--- src/rtl/morse_sequencer.sv ---
`timescale 1ns/1ps
// morse_sequencer
//
// Plays the 8-slot Morse pattern from the digit encoder on the buzzer pin.
// A rising edge on sound_begin latches the 144-bit code into a shadow
// register. The block then walks the slots one Morse unit at a time.
// Each unit drives either a square-wave tone or silence on beep.
//
// Ports:
//   clk          - system clock
//   rst          - asynchronous active-high reset
//   code         - eight 18-bit slots; slot k is code[143-18k -: 18].
//                  Only bits [13:0] of a slot are used, played MSB first.
//   switches     - tone select. The highest set bit picks the pitch.
//                  All zeros mutes the tone.
//   speed_adjust - 1 selects half-length (fast) units
//   sound_begin  - start request (rising edge)
//   beep         - registered buzzer drive
//   playing      - registered, high while the sequencer is not idle
//
// Optional feature:
//   MORSE_REPEAT_EN - loop the latched pattern forever. Another start edge
//                     finishes the current unit and then stops.
module morse_sequencer #(
  parameter int unsigned UNIT_CYCLES = 25_000_000,
  parameter int unsigned TONE_HALF   = 50_000,
  parameter int unsigned TONE_STEP   = 5_000,
  parameter int unsigned GAP_UNITS   = 3
) (
  input  logic         clk,
  input  logic         rst,
  input  logic [143:0] code,
  input  logic [8:0]   switches,
  input  logic         speed_adjust,
  input  logic         sound_begin,
  output logic         beep,
  output logic         playing
);

  typedef enum logic [2:0] {S_IDLE, S_SCAN, S_UNIT, S_GAP, S_END} state_t;

  state_t      state, state_next;
  logic        sb_q;
  logic [13:0] pat_q [8];
  logic [2:0]  slot;
  logic [3:0]  bit_idx;
  logic [31:0] unit_cnt;
  logic [31:0] unit_len_q;
  logic [31:0] gap_cnt;
  logic [31:0] tone_cnt;
  logic [31:0] half_q;
  logic        tone_q;

  logic        start;
  logic        stop;
  logic [13:0] slot_pat;
  logic        cur_bit;
  logic        last_slot;
  logic [3:0]  sw_idx;
  logic [31:0] half_now, half_eff;
  logic [31:0] ulen_now, ulen_eff;
  logic        audible_now, audible_eff;
  logic        unit_first, unit_last;

  // The slot bits [17:14] carry nothing for this block.
  logic unused_code_bits;
  assign unused_code_bits = ^{code[143:140], code[125:122], code[107:104], code[89:86],
                              code[71:68], code[53:50], code[35:32], code[17:14]};

  assign start     = sound_begin & ~sb_q;
  assign slot_pat  = pat_q[slot];
  assign cur_bit   = slot_pat[bit_idx];
  assign last_slot = (slot == 3'd7);

  // Highest set switch wins; a later (higher) index overrides lower ones.
  always_comb begin
    sw_idx = 4'd0;
    for (int i = 0; i < 9; i++) begin
      if (switches[i]) sw_idx = 4'(i);
    end
  end

  assign half_now    = 32'(TONE_HALF) + 32'(sw_idx) * 32'(TONE_STEP);
  assign ulen_now    = speed_adjust ? 32'(UNIT_CYCLES >> 1) : 32'(UNIT_CYCLES);
  assign audible_now = cur_bit & (|switches);

  // Length, pitch and mute are sampled on a unit's first cycle and held in
  // registers for the remainder. The live values are used on that first cycle.
  assign unit_first  = (unit_cnt == 32'd0);
  assign ulen_eff    = unit_first ? ulen_now : unit_len_q;
  assign half_eff    = unit_first ? half_now : half_q;
  assign audible_eff = unit_first ? audible_now : tone_q;
  // The >= form also treats a zero-length unit as one cycle.
  assign unit_last   = (unit_cnt + 32'd1 >= ulen_eff);

`ifdef MORSE_REPEAT_EN
  logic stop_q;

  // A start edge during play is remembered until the block is back in IDLE.
  always_ff @(posedge clk or posedge rst) begin
    if (rst) begin
      stop_q <= 1'b0;
    end else if (state == S_IDLE) begin
      stop_q <= 1'b0;
    end else if (start) begin
      stop_q <= 1'b1;
    end
  end

  assign stop = stop_q | (start & (state != S_IDLE));
`else
  assign stop = 1'b0;
`endif

  always_ff @(posedge clk or posedge rst) begin
    if (rst) state <= S_IDLE;
    else     state <= state_next;
  end

  always_comb begin
    state_next = state;
    case (state)
      S_IDLE: begin
        if (start) state_next = S_SCAN;
      end
      S_SCAN: begin
        if (stop)                state_next = S_END;
        else if (slot_pat != '0) state_next = S_UNIT;
        else if (last_slot)      state_next = S_END;
      end
      S_UNIT: begin
        if (unit_last) begin
          if (stop) begin
            state_next = S_END;
          end else if (bit_idx == 4'd0) begin
            if (GAP_UNITS == 0) state_next = last_slot ? S_END : S_SCAN;
            else                state_next = S_GAP;
          end
        end
      end
      S_GAP: begin
        if (unit_last) begin
          if (stop)                                   state_next = S_END;
          else if (gap_cnt == 32'(GAP_UNITS - 1))     state_next = last_slot ? S_END : S_SCAN;
        end
      end
      S_END: begin
`ifdef MORSE_REPEAT_EN
        state_next = stop ? S_IDLE : S_SCAN;
`else
        state_next = S_IDLE;
`endif
      end
      default: state_next = S_IDLE;
    endcase
  end

  // beep defaults to 0 every cycle. Only a running tone unit keeps it or
  // toggles it. That gives the forced 0 after each unit and in every other state.
  always_ff @(posedge clk or posedge rst) begin
    if (rst) begin
      sb_q       <= 1'b0;
      playing    <= 1'b0;
      beep       <= 1'b0;
      slot       <= '0;
      bit_idx    <= '0;
      unit_cnt   <= '0;
      unit_len_q <= '0;
      gap_cnt    <= '0;
      tone_cnt   <= '0;
      half_q     <= '0;
      tone_q     <= 1'b0;
      for (int k = 0; k < 8; k++) pat_q[k] <= '0;
    end else begin
      sb_q    <= sound_begin;
      playing <= (state_next != S_IDLE);
      beep    <= 1'b0;

      if (state == S_IDLE && start) begin
        for (int k = 0; k < 8; k++) pat_q[k] <= code[139 - 18*k -: 14];
      end

      if (state_next == S_SCAN) begin
        slot <= (state == S_IDLE || state == S_END) ? 3'd0 : slot + 3'd1;
      end

      case (state)
        S_SCAN: begin
          bit_idx  <= 4'd13;
          unit_cnt <= '0;
          tone_cnt <= '0;
        end
        S_UNIT, S_GAP: begin
          if (unit_first) begin
            unit_len_q <= ulen_now;
            half_q     <= half_now;
            tone_q     <= audible_now;
          end
          if (unit_last) begin
            unit_cnt <= '0;
            tone_cnt <= '0;
            if (state == S_UNIT) begin
              bit_idx <= bit_idx - 4'd1;
              gap_cnt <= '0;
            end else begin
              gap_cnt <= gap_cnt + 32'd1;
            end
          end else begin
            unit_cnt <= unit_cnt + 32'd1;
            if (state == S_UNIT && audible_eff) begin
              if (tone_cnt + 32'd1 >= half_eff) begin
                beep     <= ~beep;
                tone_cnt <= '0;
              end else begin
                beep     <= beep;
                tone_cnt <= tone_cnt + 32'd1;
              end
            end
          end
        end
        default: ;
      endcase
    end
  end

endmodule

--- config.mk ---
export PLATFORM = ihp-sg13g2
export DESIGN_NAME = morse_sequencer
export DESIGN_NICKNAME = d
export VERILOG_FILES = /design/src/rtl/morse_sequencer.sv
export SDC_FILE = /design/constraint.sdc
export NUM_CORES = 1
export LEC_CHECK = 0
export BUFFER_PORTS_ARGS = -buffer_cell sg13g2_buf_2
export CORE_MARGIN = 30
export CORE_UTILIZATION = 55
export DETAILED_ROUTE_END_ITERATION = 10
export GPL_ROUTABILITY_DRIVEN = 0
export PLACE_DENSITY = 0.76
export SLEW_MARGIN = 10
export SYNTH_ARGS = -nofsm -noshare
export SYNTH_HDL_FRONTEND = slang
export SYNTH_SLANG_ARGS = --single-unit
--- constraint.sdc ---
create_clock -name clk -period 13.8 [get_ports clk]
set_input_delay 2.07 -clock clk [delete_from_list [all_inputs] [get_ports clk]]
set_output_delay 2.07 -clock clk [all_outputs]
set_load 0.01 [all_outputs]
After elaboration in Yosys (flattened, before gate mapping) --
Cells that the tools add are included.
Word-level totals: bits of input ports 157, memories kept 0, bits in writable memories 0, logic and storage cells 102, bits in read-only memories 0, register bits 286, latch bits 0, output and inout bits 2
Cells by class: $mul 1, div/mod/pow operators 0, muxes and demuxes 41, add/sub/neg operators 6, shift-type cells 0, equal/unequal tests 11, reductions and logical operators 14, order comparisons 4, bitwise gates (word level) 5
Operators with widths (count):
- 32-bit two-way mux | 7
- 32-bit case mux with 2 select lines | 2
- 32-bit by 1-bit adder with 32-bit output (second input constant) | 3
- 32-bit >= comparator | 2
- 14-bit binary-select mux with 3-bit select | 1
- 4-bit two-way mux | 9
- 32-bit by 2-bit == test with 1-bit output (second input constant) | 1
- 32-bit zero test | 1
- 14-bit two-way mux | 2
- 3-bit two-way mux | 9
- 25-bit two-way mux | 1
- 16-bit by 17-bit adder with 18-bit output (first input constant) | 1
- 4-bit by 10-bit multiplier with 14-bit output (second input constant) | 1
- 14-bit nonzero test | 1
- 3-bit case mux with 4 select lines | 1
- 9-bit OR reduction | 1
- 4-bit case mux with 2 select lines | 1
- 1-bit two-way mux | 7
- 3-bit by 1-bit == test with 1-bit output (second input constant) | 2
- 3-bit by 2-bit == test with 1-bit output (second input constant) | 2
- 3-bit == test (second input constant) | 2
- 4-bit by 5-bit less-than comparator with 1-bit output (second input constant) | 1
- 1-bit binary-select mux with 4-bit select | 1
- 4-bit >= comparator (second input constant) | 1
- other kinds (17) | 22

Longest topological paths before layout --
Gate-level depths: netlist of the first run.
word-level depth 16, gate-level depth with buffers 21, mapped depth without buffers 12

Least setup slack after synthesis of the first run --
OpenSTA, ideal clock, no wires.
path type input port to flip-flop, from input switches[7], to register tone_cnt[12], data required time 13.671 ns, buffers on the path 5, stages on the path 17, data arrival time 3.852 ns, library setup time 0.129 ns, slack 9.819 ns, path through buf_1 nor3_1 and2_1 buf_1 nand3_1 o21ai_1 mux2_1 a221oi_1 nor2b_1 and4_1 a221oi_1 a21o_1 buf_4 nand3_1 buf_4 buf_8 o21ai_1
On the way: cells in the longest elaborated chain, start to end 10, elaborated cells on any way between the ends 16, those cells by class add/sub (1); mul (1); order compare (1); eq/ne (1); mux (8); bitwise (1); reduce/logical (3)
RTL lines:
- from (decl) | line 33 | input logic [8:0] switches,
- 4-bit two-way mux (2 in series) | line 79 | if (switches[i]) sw_idx = 4'(i);
- 4-bit by 10-bit multiplier with 14-bit output | line 83 | assign half_now = 32'(TONE_HALF) + 32'(sw_idx) * 32'(TONE_STEP);
- 16-bit by 17-bit adder with 18-bit output | line 83
- 32-bit two-way mux
- 32-bit >= comparator | line 211 | if (tone_cnt + 32'd1 >= half_eff) begin
- 32-bit two-way mux | line 211
- 32-bit two-way mux | line 210 | if (state == S_UNIT && audible_eff) begin
- 32-bit two-way mux | line 199 | if (unit_last) begin
- 32-bit case mux with 2 select lines | line 187 | case (state)
- to (signal assigned) | line 216 | tone_cnt <= tone_cnt + 32'd1;
- to (decl) | line 50 | logic [31:0] tone_cnt;
Parallel ways exist; a longest one is shown, timed or not. The select of a mux whose other input is x is not followed. A chain may end at the register's enable or synchronous reset.

Worst setup path after layout of the first run --
from register unit_cnt[19], to register tone_cnt[12]
On the way: cells in the longest elaborated chain, start to end 7, elaborated cells on any way between the ends 14, those cells by class add/sub (1); order compare (2); eq/ne (1); mux (7); reduce/logical (3)
RTL lines:
- from (decl) | line 47 | logic [31:0] unit_cnt;
- from (signal assigned) | line 209 | unit_cnt <= unit_cnt + 32'd1;
- branches (longest 7 deep; another with 32-bit by 1-bit adder with 32-bit output)
Several ways; the timed one is not identified. The select of a mux whose other input is x is not followed.

==> results of run 1 <==
==> per-layer routing <==
metal | track usage | share of wire
Metal3 | 0.141 | 0.45
Metal4 | 0.00166 | 0.051
Metal2 | 0.219 | 0.50
Metal5 | 0 | 0.00069
==> layout make-up <==
class | count | area (um^2) | area share
clock buffer | 49 | 2030 | 0.0594
clock inverter | 1 | 7.26 | 0.000213
inverter | 92 | 501 | 0.0147
multi-input combinational | 1340 | 15100 | 0.443
sequential | 286 | 14000 | 0.410
timing repair buffer | 309 | 2470 | 0.0724
==> path summary, 6_finish.rpt <==
check	cells after the start	endpoint	start	slack (ps)
worst max-delay path	15	tone_cnt[12]	unit_cnt[19]	9300
worst min register to register	1	unit_len_q[1]	unit_len_q[1]	280
worst max register to register	15	tone_cnt[12]	unit_cnt[19]	9300
max in group asynchronous	10	unit_len_q[15]	rst	9960
min in group asynchronous	2	pat_q[36]	rst	2040
worst min-delay path	1	unit_len_q[1]	unit_len_q[1]	280
==> flip-flops by register name (all words and copies together), names as in the netlist <==
register,cells
gap_cnt,32
pat_q,112
half_q,32
unit_len_q,32
bit_idx,4
tone_q,1
state,3
tone_cnt,32
sb_q,1
unit_cnt,32
playing,1
slot,3
beep,1
==> kinds of logic (layout without fill, tap and decap cells) <==
group,Yosys count,in the layout,share of synthesized area
and+or+nand+nor,699,699,0.203
AOI/OAI and AO/OA,427,427,0.135
buffers and inverters,349,451,0.0873
DFF,286,286,0.439
muxes,169,169,0.115
xor gates and xnor gates,45,45,0.0205
==> cell usage in the layout (no fill, tap or decap), types with 39 or more instances in the layout <==
cell / instances
dfrbpq_1: 286
buf_1: 183
nand4_1: 58
a21oi_1: 92
buf_16: 40
a21o_1: 47
and2_1: 52
nor3_1: 65
mux2_1: 139
xnor2_1: 39
a22oi_1: 54
nand3_1: 55
buf_2: 126
inv_1: 92
nand2_1: 135
o21ai_1: 203
nor2_1: 116
nor4_1: 47
==> critical path, stage by stage (launching register included) <==
cell      delay [ps]
dfrbpq_1         190
nor4_1           370
nand4_1          670
nor2_1           600
buf_1            290
a21oi_1           70
nand4_1           80
nor4_2            80
a221oi_1         220
nand4_1          290
a21oi_1          410
a21oi_2          300
nand3_1          220
buf_1            230
buf_1            240
o21ai_1          110
==> stage by stage <==
| stage | instance area [um^2] | hold slack, ps | worst slack, ps | cells | total power [W] |
|---|---|---|---|---|---|
| 2_1_floorplan | 31900 | 253 | 6700 | 1975 | 0.00169 |
| 3_3_place_gp | 32100 | 264 | 9040 | 2027 | 0.00175 |
| 3_5_place_dp | 32100 | 270 | 8990 | 2027 | 0.00177 |
| 4_1_cts | 34100 | 279 | 9300 | 2077 | 0.00248 |
| 5_1_grt | 34100 | 292 | 8900 | 2077 | 0.00256 |
| 6_report | 34100 | 276 | 9300 | 2077 | 0.00248 |
==> power groups by stage <==
stage	clock, W	sequential [W]	combinational (W)
CTS	0.000715	0.00135	0.000417
global placement	0	0.00135	0.000402
finish	0.000711	0.00135	0.000420
floorplan	0	0.00134	0.000352
global route	0.000745	0.00136	0.000462
detailed placement	0	0.00136	0.000413
==> metrics.txt, run 1 <==
status finished, final reports clean; Worst Tran Pin Value 685 ps; Worst Hold Class register to register; post-CTS sizing 0; DRC Markers 0; Max-cap violations 0; Routed WL per cell 29.9 um; CTS clock-pin slew for the worst setup and hold paths 20 ps; RSZ-0062 raised after global routing no; f_max 0.222 GHz; final HPWL from detailed placement 48,100 um; P&R area growth vs syn 6.96%; Flop pwr share 0.544; WP data arrival 4680 ps; critical setup path kind register to register; share of cells above drive strength 1 0.0915; first-pass GRT wire length 97,600 um; Post-CTS Setup Bufs 0; post-layout util 0.596; die width 301 um; max-fanout violation count 0; Yosys top cell area share 0.439; CP endpoint kind register; DR iter-0 viols 960; # hold bufs at CTS 0; Initial Utilization 0.557; CTS Buf Count 45; largest net degree at the start of global routing 9; Hold Fails Final Rpt 0; fin crit share 0.326; Worst VDD drop 1890 uV; die height 301 um; ant diodes 0; router iterations before antenna repair 4; Internal Power 0.00194 W; port bufs 126; Die ar. 0.0905 mm^2; combinational share of power 0.170; Leakage Power 1660 nW; Fin Setup TNS 0 ps; TritonCTS sink count 286; post-DR vias/cell 7.14; WL Metal2 30,900 um; cell taking the most area after synthesis dfrbpq_1; vias in the first global route 14,498; Row Count 63; crit path max fanout 8; CTS Buffer Depth 3; Metal3 wire length 28,000 um; CP Data Required Time 13,980 ps; syn nets 2,132; Post-Syn Area 0.0319 mm^2; worst-skew pair later-pin latency 310 ps; Max H-tree Level 3; register bit total from synthesis 286; Tap Cells 0; fillcell total 2,906; most numerous cell in the Yosys netlist dfrbpq_1; Max Transition Viols Final 0; Synth area leaders dfrbpq_1, mux2_1, o21ai_1; Post-synth top cells dfrbpq_1, o21ai_1, buf_1, mux2_1, nand2_1; clk_skew 11.2 ps; Cell Pwr Density 72.6 mW/mm^2; GRT overflow 0; Synth Instances 1,975; # setup viols final 0; routed wire length 62,000 um; Seq/Total Area, Yosys 0.439; Root Driver buf_8; floorplan core area 0.0573 mm^2; syn avg cell area 16.2 um^2; initial antenna violation count 0; Startpoint Class register; Metal4 wire len 3150 um; routed vias 14,826; number of nets with antenna violations after routing 0; Yosys warnings 1; CTS tree done; Switching Share 0.218; min cycle time layout 4500 ps; Ports 159; Layout Nets 2,231; Netlist cell types 34; Tot GR Track Use 0.0886; P_sw 0.000540 W; Worst slew margin 0.727; top_reg_cell synth dfrbpq_1; Clock Power Share 0.287
Note: power is estimated with default switching activity, not from simulation.
==> run 2, diff against run 1 <==
Clock period 13.8 ns to 4.4 ns, I/O delays scaled along.
==> metrics.txt, run 2 (synthesis results as in run 1) <==
status finished, final reports clean (unchanged); Routed WL per cell 30.2 um (was 29.9 um); port bufs 126 (unchanged); CP Buf/Inv Count 3 (unchanged); CTS Buffer Depth 3 (unchanged); # setup viols final 0 (unchanged); final HPWL from detailed placement 47,900 um (was 48,100 um); crit path max-delay cell type nor4_2 (was nand4_1); Worst slew margin 0.751 (was 0.727); DR iter-0 viols 934 (was 960); Worst Hold Class register to register (unchanged); Leakage Power 1640 nW (was 1660 nW); Startpoint Class register (unchanged); Post-CTS Setup Bufs 0 (unchanged); Place WS 812 ps (was 8990 ps); Root Driver buf_8 (unchanged); Clock Power Share 0.287 (about the same); Max Transition Viols Final 0 (unchanged); combinational share of power 0.171 (was 0.170); Top delay family on crit path simple AND/OR/NAND/NOR gates (unchanged); Layout Nets 2,244 (was 2,231); Max stage delay on crit path 450 ps (was 670 ps); Tot GR Track Use 0.0895 (was 0.0886); DRC Markers 0 (unchanged); reg2reg end unit_cnt[12] (was tone_cnt[12]); min cycle time layout 3670 ps (was 4500 ps); Hold Path Origin unit_len_q[1] (unchanged); P&R area growth vs syn 7.29% (was 6.96%); post-route cell area 0.0342 mm^2 (was 0.0341 mm^2); WP data arrival 3850 ps (was 4680 ps); crit path max fanout 8 (unchanged); number of nets with antenna violations after routing 0 (unchanged); vias in the first global route 14,547 (was 14,498); die width 301 um (unchanged); CP endpoint kind register (unchanged); GRT overflow 0 (unchanged); post-DR vias/cell 7.08 (was 7.14); r2r setup slk 730 ps (was 9300 ps); Ports 159 (unchanged); crit-path most repeated cell nand4_1; Top reg by flops pat_q (unchanged); Reg2Reg Launch Point unit_cnt[11] (was unit_cnt[19]); RSZ-0062 raised after global routing no (unchanged); DP Area 0.0322 mm^2 (was 0.0321 mm^2); ant diodes 0 (unchanged); P_sw 0.00171 W (was 0.000540 W); share of cells above drive strength 1 0.0943 (was 0.0915); Hold EP unit_len_q[1] (unchanged); routed wire length 63,100 um (was 62,000 um); first-pass GRT wire length 98,600 um (was 97,600 um); Initial Utilization 0.557 (unchanged); Die ar. 0.0905 mm^2 (unchanged); fin crit share 0.834 (was 0.326); Hold Fails Final Rpt 0 (unchanged); CP Data Required Time 4580 ps (was 13,980 ps); Internal Power 0.00609 W (was 0.00194 W); most frequent cells in the layout dfrbpq_1, o21ai_1, buf_1, mux2_1, nand2_1 (unchanged); Cell Pwr Density 228 mW/mm^2 (was 72.6 mW/mm^2); Worst Tran Pin Value 625 ps (was 685 ps); CTS clock-pin slew for the worst setup and hold paths 30 ps (was 20 ps); Tot Pwr 0.00780 W (was 0.00248 W); die height 301 um (unchanged); Row Count 63 (unchanged); worst-skew pair later-pin latency 310 ps (about the same); max reg flops 112 (unchanged); router iterations before antenna repair 5 (was 4); cell breakdown of the critical path nand4_1 > nor4_2 > nand4_1 > nand3b_1 > nand4_1 > nor4_2 > nand4_1 > and4_1 > o21ai_1 > buf_2 > buf_1 > buf_1 > o21ai_1 > nand2_1 > o21ai_1 (was nor4_1 > nand4_1 > nor2_1 > buf_1 > a21oi_1 > nand4_1 > nor4_2 > a221oi_1 > nand4_1 > a21oi_1 > a21oi_2 > nand3_1 > buf_1 > buf_1 > o21ai_1); reg2reg path depth 15 (unchanged); Max H-tree Level 3 (unchanged); Fin Setup TNS 0 ps (unchanged); routed vias 14,794 (was 14,826); initial antenna violation count 0 (unchanged); CTS tree done (unchanged); f_max 0.273 GHz (was 0.222 GHz); max-fanout violation count 0 (unchanged); Switching Share 0.219 (was 0.218); largest net degree at the start of global routing 9 (unchanged); TritonCTS sink count 286 (unchanged); CTS Buf Count 45 (unchanged); commonest non-fill, non-tap cell in the layout dfrbpq_1 (unchanged); clk_skew 12.5 ps (was 11.2 ps); hold depth 1 (unchanged); Worst VDD drop 3390 uV (was 1890 uV); post-CTS sizing 0 (unchanged); Setup WS post-layout 731 ps (was 9300 ps); Tap Cells 0 (unchanged); floorplan core area 0.0573 mm^2 (unchanged); critical setup path kind register to register (unchanged); # hold bufs at CTS 0 (unchanged); Flop pwr share 0.543 (was 0.544); Max-cap violations 0 (unchanged)
[run 2: cell types whose count changed in the layout (fill, tap and decap cells not counted), sizes merged]
cell,delta
buf,+13
[run 2: cell type report]
type                            count  area, um^2
Clock buffer                       49        2030
Multi-Input combinational cell   1340       15100
Fill cell                        2955       23000
Inverter                           92         503
Timing Repair Buffer              322        2580
Clock inverter                      1        7.26
Sequential cell                   286       14000
[run 2: per-layer routing]
layer   vias up  wire (um)  global-route usage
Metal3      486      27700               0.140
Metal4       16       2560             0.00180
Metal1     7399          -                   -
Metal2     6893      32700               0.225
Metal5        -         90                   0
[run 2: worst reg2reg max path, stage by stage, from the launching register on]
cell and delay (ps):
dfrbpq_1 290, nand4_1 420, nor4_2 450, nand4_1 270, nand3b_1 100, nand4_1 180, nor4_2 240, nand4_1 270
and4_1 160, o21ai_1 340, buf_2 250, buf_1 150, buf_1 200, o21ai_1 100, nand2_1 60, o21ai_1 60
[run 2: stage by stage]
| stage | util | cells | hold WS, ps |
|---|---|---|---|
| after floorplan | - | 1975 | 253 |
| after global placement | 0.562 | 2040 | 263 |
| after detailed placement | 0.562 | 2040 | 270 |
| after CTS | 0.598 | 2090 | 277 |
| after global routing | 0.598 | 2090 | 298 |
| final | 0.598 | 2090 | 275 |
[run 2: how the worst max path moves through the flow]
stage,cells after the start,slack (ps),end,start
after CTS,14,790,unit_cnt[8],unit_cnt[11]
after detailed placement,14,810,unit_cnt[8],unit_cnt[11]
after global placement,15,860,unit_cnt[8],unit_cnt[11]
after floorplan,1,1090,beep,rst
final,15,730,unit_cnt[12],unit_cnt[11]
after global routing,15,490,unit_cnt[12],unit_cnt[11]
[run 2: power groups by stage]
stage | registers, W | clock network [W] | logic, W
after floorplan | 0.00416 | 0 | 0.00110
after global placement | 0.00424 | 0 | 0.00127
after detailed placement | 0.00425 | 0 | 0.00131
final | 0.00423 | 0.00224 | 0.00133
after global routing | 0.00426 | 0.00234 | 0.00146
after CTS | 0.00423 | 0.00226 | 0.00132
==> run 3, diff against run 2 <==
Settings changed: ABC_AREA set to 1, PLACE_DENSITY 0.76 to 0.77.
Clock period 4.4 ns to 3.85 ns, I/O delays scaled along.
==> metrics.txt, run 3 <==
status finished, final reports clean (unchanged); top_reg_cell synth dfrbpq_1 (unchanged); Top delay family on crit path simple AND/OR/NAND/NOR gates (unchanged); critical setup path kind register to register (unchanged); routed vias 13,222 (was 14,794); Hold WS 272 ps (was 275 ps); min cycle time layout 3530 ps (was 3670 ps); final HPWL from detailed placement 42,200 um (was 47,900 um); syn avg cell area 15.0 um^2 (was 16.2 um^2); Routed WL per cell 24.5 um (was 30.2 um); WP data arrival 3720 ps (was 3850 ps); Row Count 60 (was 63); die height 291 um (was 301 um); commonest non-fill, non-tap cell in the layout nand2_1 (was dfrbpq_1); DR iter-0 viols 760 (was 934); Max stage delay on crit path 230 ps (was 450 ps); Hold Fails Final Rpt 0 (unchanged); most numerous cell in the Yosys netlist nand2_1 (was dfrbpq_1); Max H-tree Level 3 (unchanged); vias in the first global route 12,984 (was 14,547); crit path max fanout 8 (unchanged); P&R area growth vs syn 9.31% (was 7.29%); Tot Pwr 0.00664 W (was 0.00780 W); CP Data Required Time 4030 ps (was 4580 ps); CTS Buffer Depth 3 (unchanged); Metal4 wire len 2320 um (was 2560 um); Yosys top cell area share 0.479 (was 0.439); register bit total from synthesis 286 (unchanged); initial antenna violation count 0 (unchanged); CTS clock-pin slew for the worst setup and hold paths 30 ps (about the same); Metal3 wire length 22,300 um (was 27,700 um); Synth area leaders dfrbpq_1, nand2_1, nor2_1 (was dfrbpq_1, mux2_1, o21ai_1); fillcell total 2,684 (was 2,955); Fin Setup TNS 0 ps (unchanged); Startpoint Class register (unchanged); number of nets with antenna violations after routing 0 (unchanged); Max-cap violations 0 (unchanged); largest net degree at the start of global routing 9 (unchanged); worst-skew pair later-pin latency 310 ps (about the same); CP endpoint kind register (unchanged); port bufs 126 (unchanged); clk_skew 8.45 ps (was 12.5 ps); Worst slew margin 0.852 (was 0.751); Seq/Total Area, Yosys 0.479 (was 0.439); max reg flops 112 (unchanged); most frequent cells in the layout nand2_1, dfrbpq_1, inv_1, nor2_1, buf_1 (was dfrbpq_1, o21ai_1, buf_1, mux2_1, nand2_1); DRC Markers 0 (unchanged); Die ar. 0.0845 mm^2 (was 0.0905 mm^2); CTS tree done (unchanged); fin crit share 0.918 (was 0.834); max-fanout violation count 0 (unchanged); Root Driver buf_8 (unchanged); Netlist cell types 35 (was 34); Synth Instances 1,956 (was 1,975); GRT overflow 0 (unchanged); WL Metal2 28,700 um (was 32,700 um); crit path max-delay cell type dfrbpq_1 (was nor4_2); first-pass GRT wire length 83,300 um (was 98,600 um); Cell Pwr Density 208 mW/mm^2 (was 228 mW/mm^2); router iterations before antenna repair 4 (was 5); ant diodes 0 (unchanged); CP Buf/Inv Count 2 (was 3); f_max 0.283 GHz (was 0.273 GHz); post-DR vias/cell 6.07 (was 7.08); Worst VDD drop 11,400 uV (was 3390 uV); # setup viols final 0 (unchanged); Max Transition Viols Final 0 (unchanged); Tot GR Track Use 0.0806 (was 0.0895); Top reg by flops pat_q (unchanged); cell taking the most area after synthesis dfrbpq_1 (unchanged); Initial Utilization 0.560 (was 0.557); TritonCTS sink count 286 (unchanged); Post-Syn Area 0.0293 mm^2 (was 0.0319 mm^2); die width 291 um (was 301 um); Post-synth top cells nand2_1, dfrbpq_1, inv_1, nor2_1, a21oi_1 (was dfrbpq_1, o21ai_1, buf_1, mux2_1, nand2_1); Worst Hold Class register to register (unchanged); Layout Nets 2,332 (was 2,244); Worst Tran Pin Value 371 ps (was 625 ps); share of cells above drive strength 1 0.118 (was 0.0943); CTS Buf Count 45 (unchanged); crit-path most repeated cell nand2_2 (was nand4_1); Leakage Power 1450 nW (was 1640 nW); routed wire length 53,300 um (was 63,100 um); syn nets 2,113 (was 2,132); Max Used Layer Metal5 (unchanged); Ports 159 (unchanged); Yosys warnings 1 (unchanged); floorplan core area 0.0523 mm^2 (was 0.0573 mm^2); Tap Cells 0 (unchanged)
run 3: cell type report:
cell class	count	area, um^2	area share
Sequential cell	286	14000	0.438
Clock buffer	49	2030	0.0634
Inverter	250	1400	0.0439
Timing Repair Buffer	294	2410	0.0753
Clock inverter	1	7.26	0.000227
Multi-Input combinational cell	1298	12100	0.379
run 3: path summary, 6_finish.rpt:
check	startpoint	endpoint	slack [ps]	depth (start not counted)
setup / recovery	tone_cnt[1]	tone_cnt[6]	320	30
hold / removal	half_q[1]	half_q[1]	270	1
setup reg to reg	tone_cnt[1]	tone_cnt[6]	320	30
hold reg to reg	half_q[1]	half_q[1]	270	1
max in group asynchronous	rst	tone_cnt[26]	2230	7
min in group asynchronous	rst	pat_q[52]	560	2
run 3: what timing repair did:
| item | CTS | global route |
|---|---|---|
| hold buffers | 0 | 0 |
| setup buffers | 0 | 21 |
| endpoints found under the setup margin | 0 | 74 |
| gates resized for setup | 0 | 0 |
run 3: worst register-to-register path, delay by kind of cell, from the launching register on:
family / cells / stage delay [ps]
buffers and inverters: 2 / 250
DFF: 1 / 230
xor gates and xnor gates: 2 / 280
and+or+nand+nor: 26 / 2640
run 3: kinds of logic after synthesis:
logic type             synth area share
AO/OA/AOI/OAI                    0.0907
flip-flops                        0.479
multiplexers                     0.0533
buffers and inverters             0.107
AND/OR/NAND/NOR                   0.252
XOR/XNOR                         0.0189
run 3: per-layer routing:
layer / up-vias / global-route usage
Metal2: 5919 / 0.208
Metal3: 375 / 0.122
Metal5: - / 0
Metal4: 2 / 0.00111
Metal1: 6926 / -
run 3: power breakdown:
| group | internal, W | switching [W] |
|---|---|---|
| Combinational | 0.0000517 | 0.0000755 |
| Sequential | 0.00397 | 0.00000360 |
| Clock | 0.00168 | 0.000867 |
| Total | 0.00569 | 0.000946 |
run 3: per-stage QoR:
step / std cells / area, um^2 / utilization / setup WS (ps)
floorplan: 1956 / 29300 / - / 626
global placement: 2107 / 29800 / 0.570 / 349
detailed placement: 2107 / 29800 / 0.570 / 214
CTS: 2157 / 31800 / 0.609 / 201
global route: 2178 / 32000 / 0.612 / -20.1
finish: 2178 / 32000 / 0.612 / 316
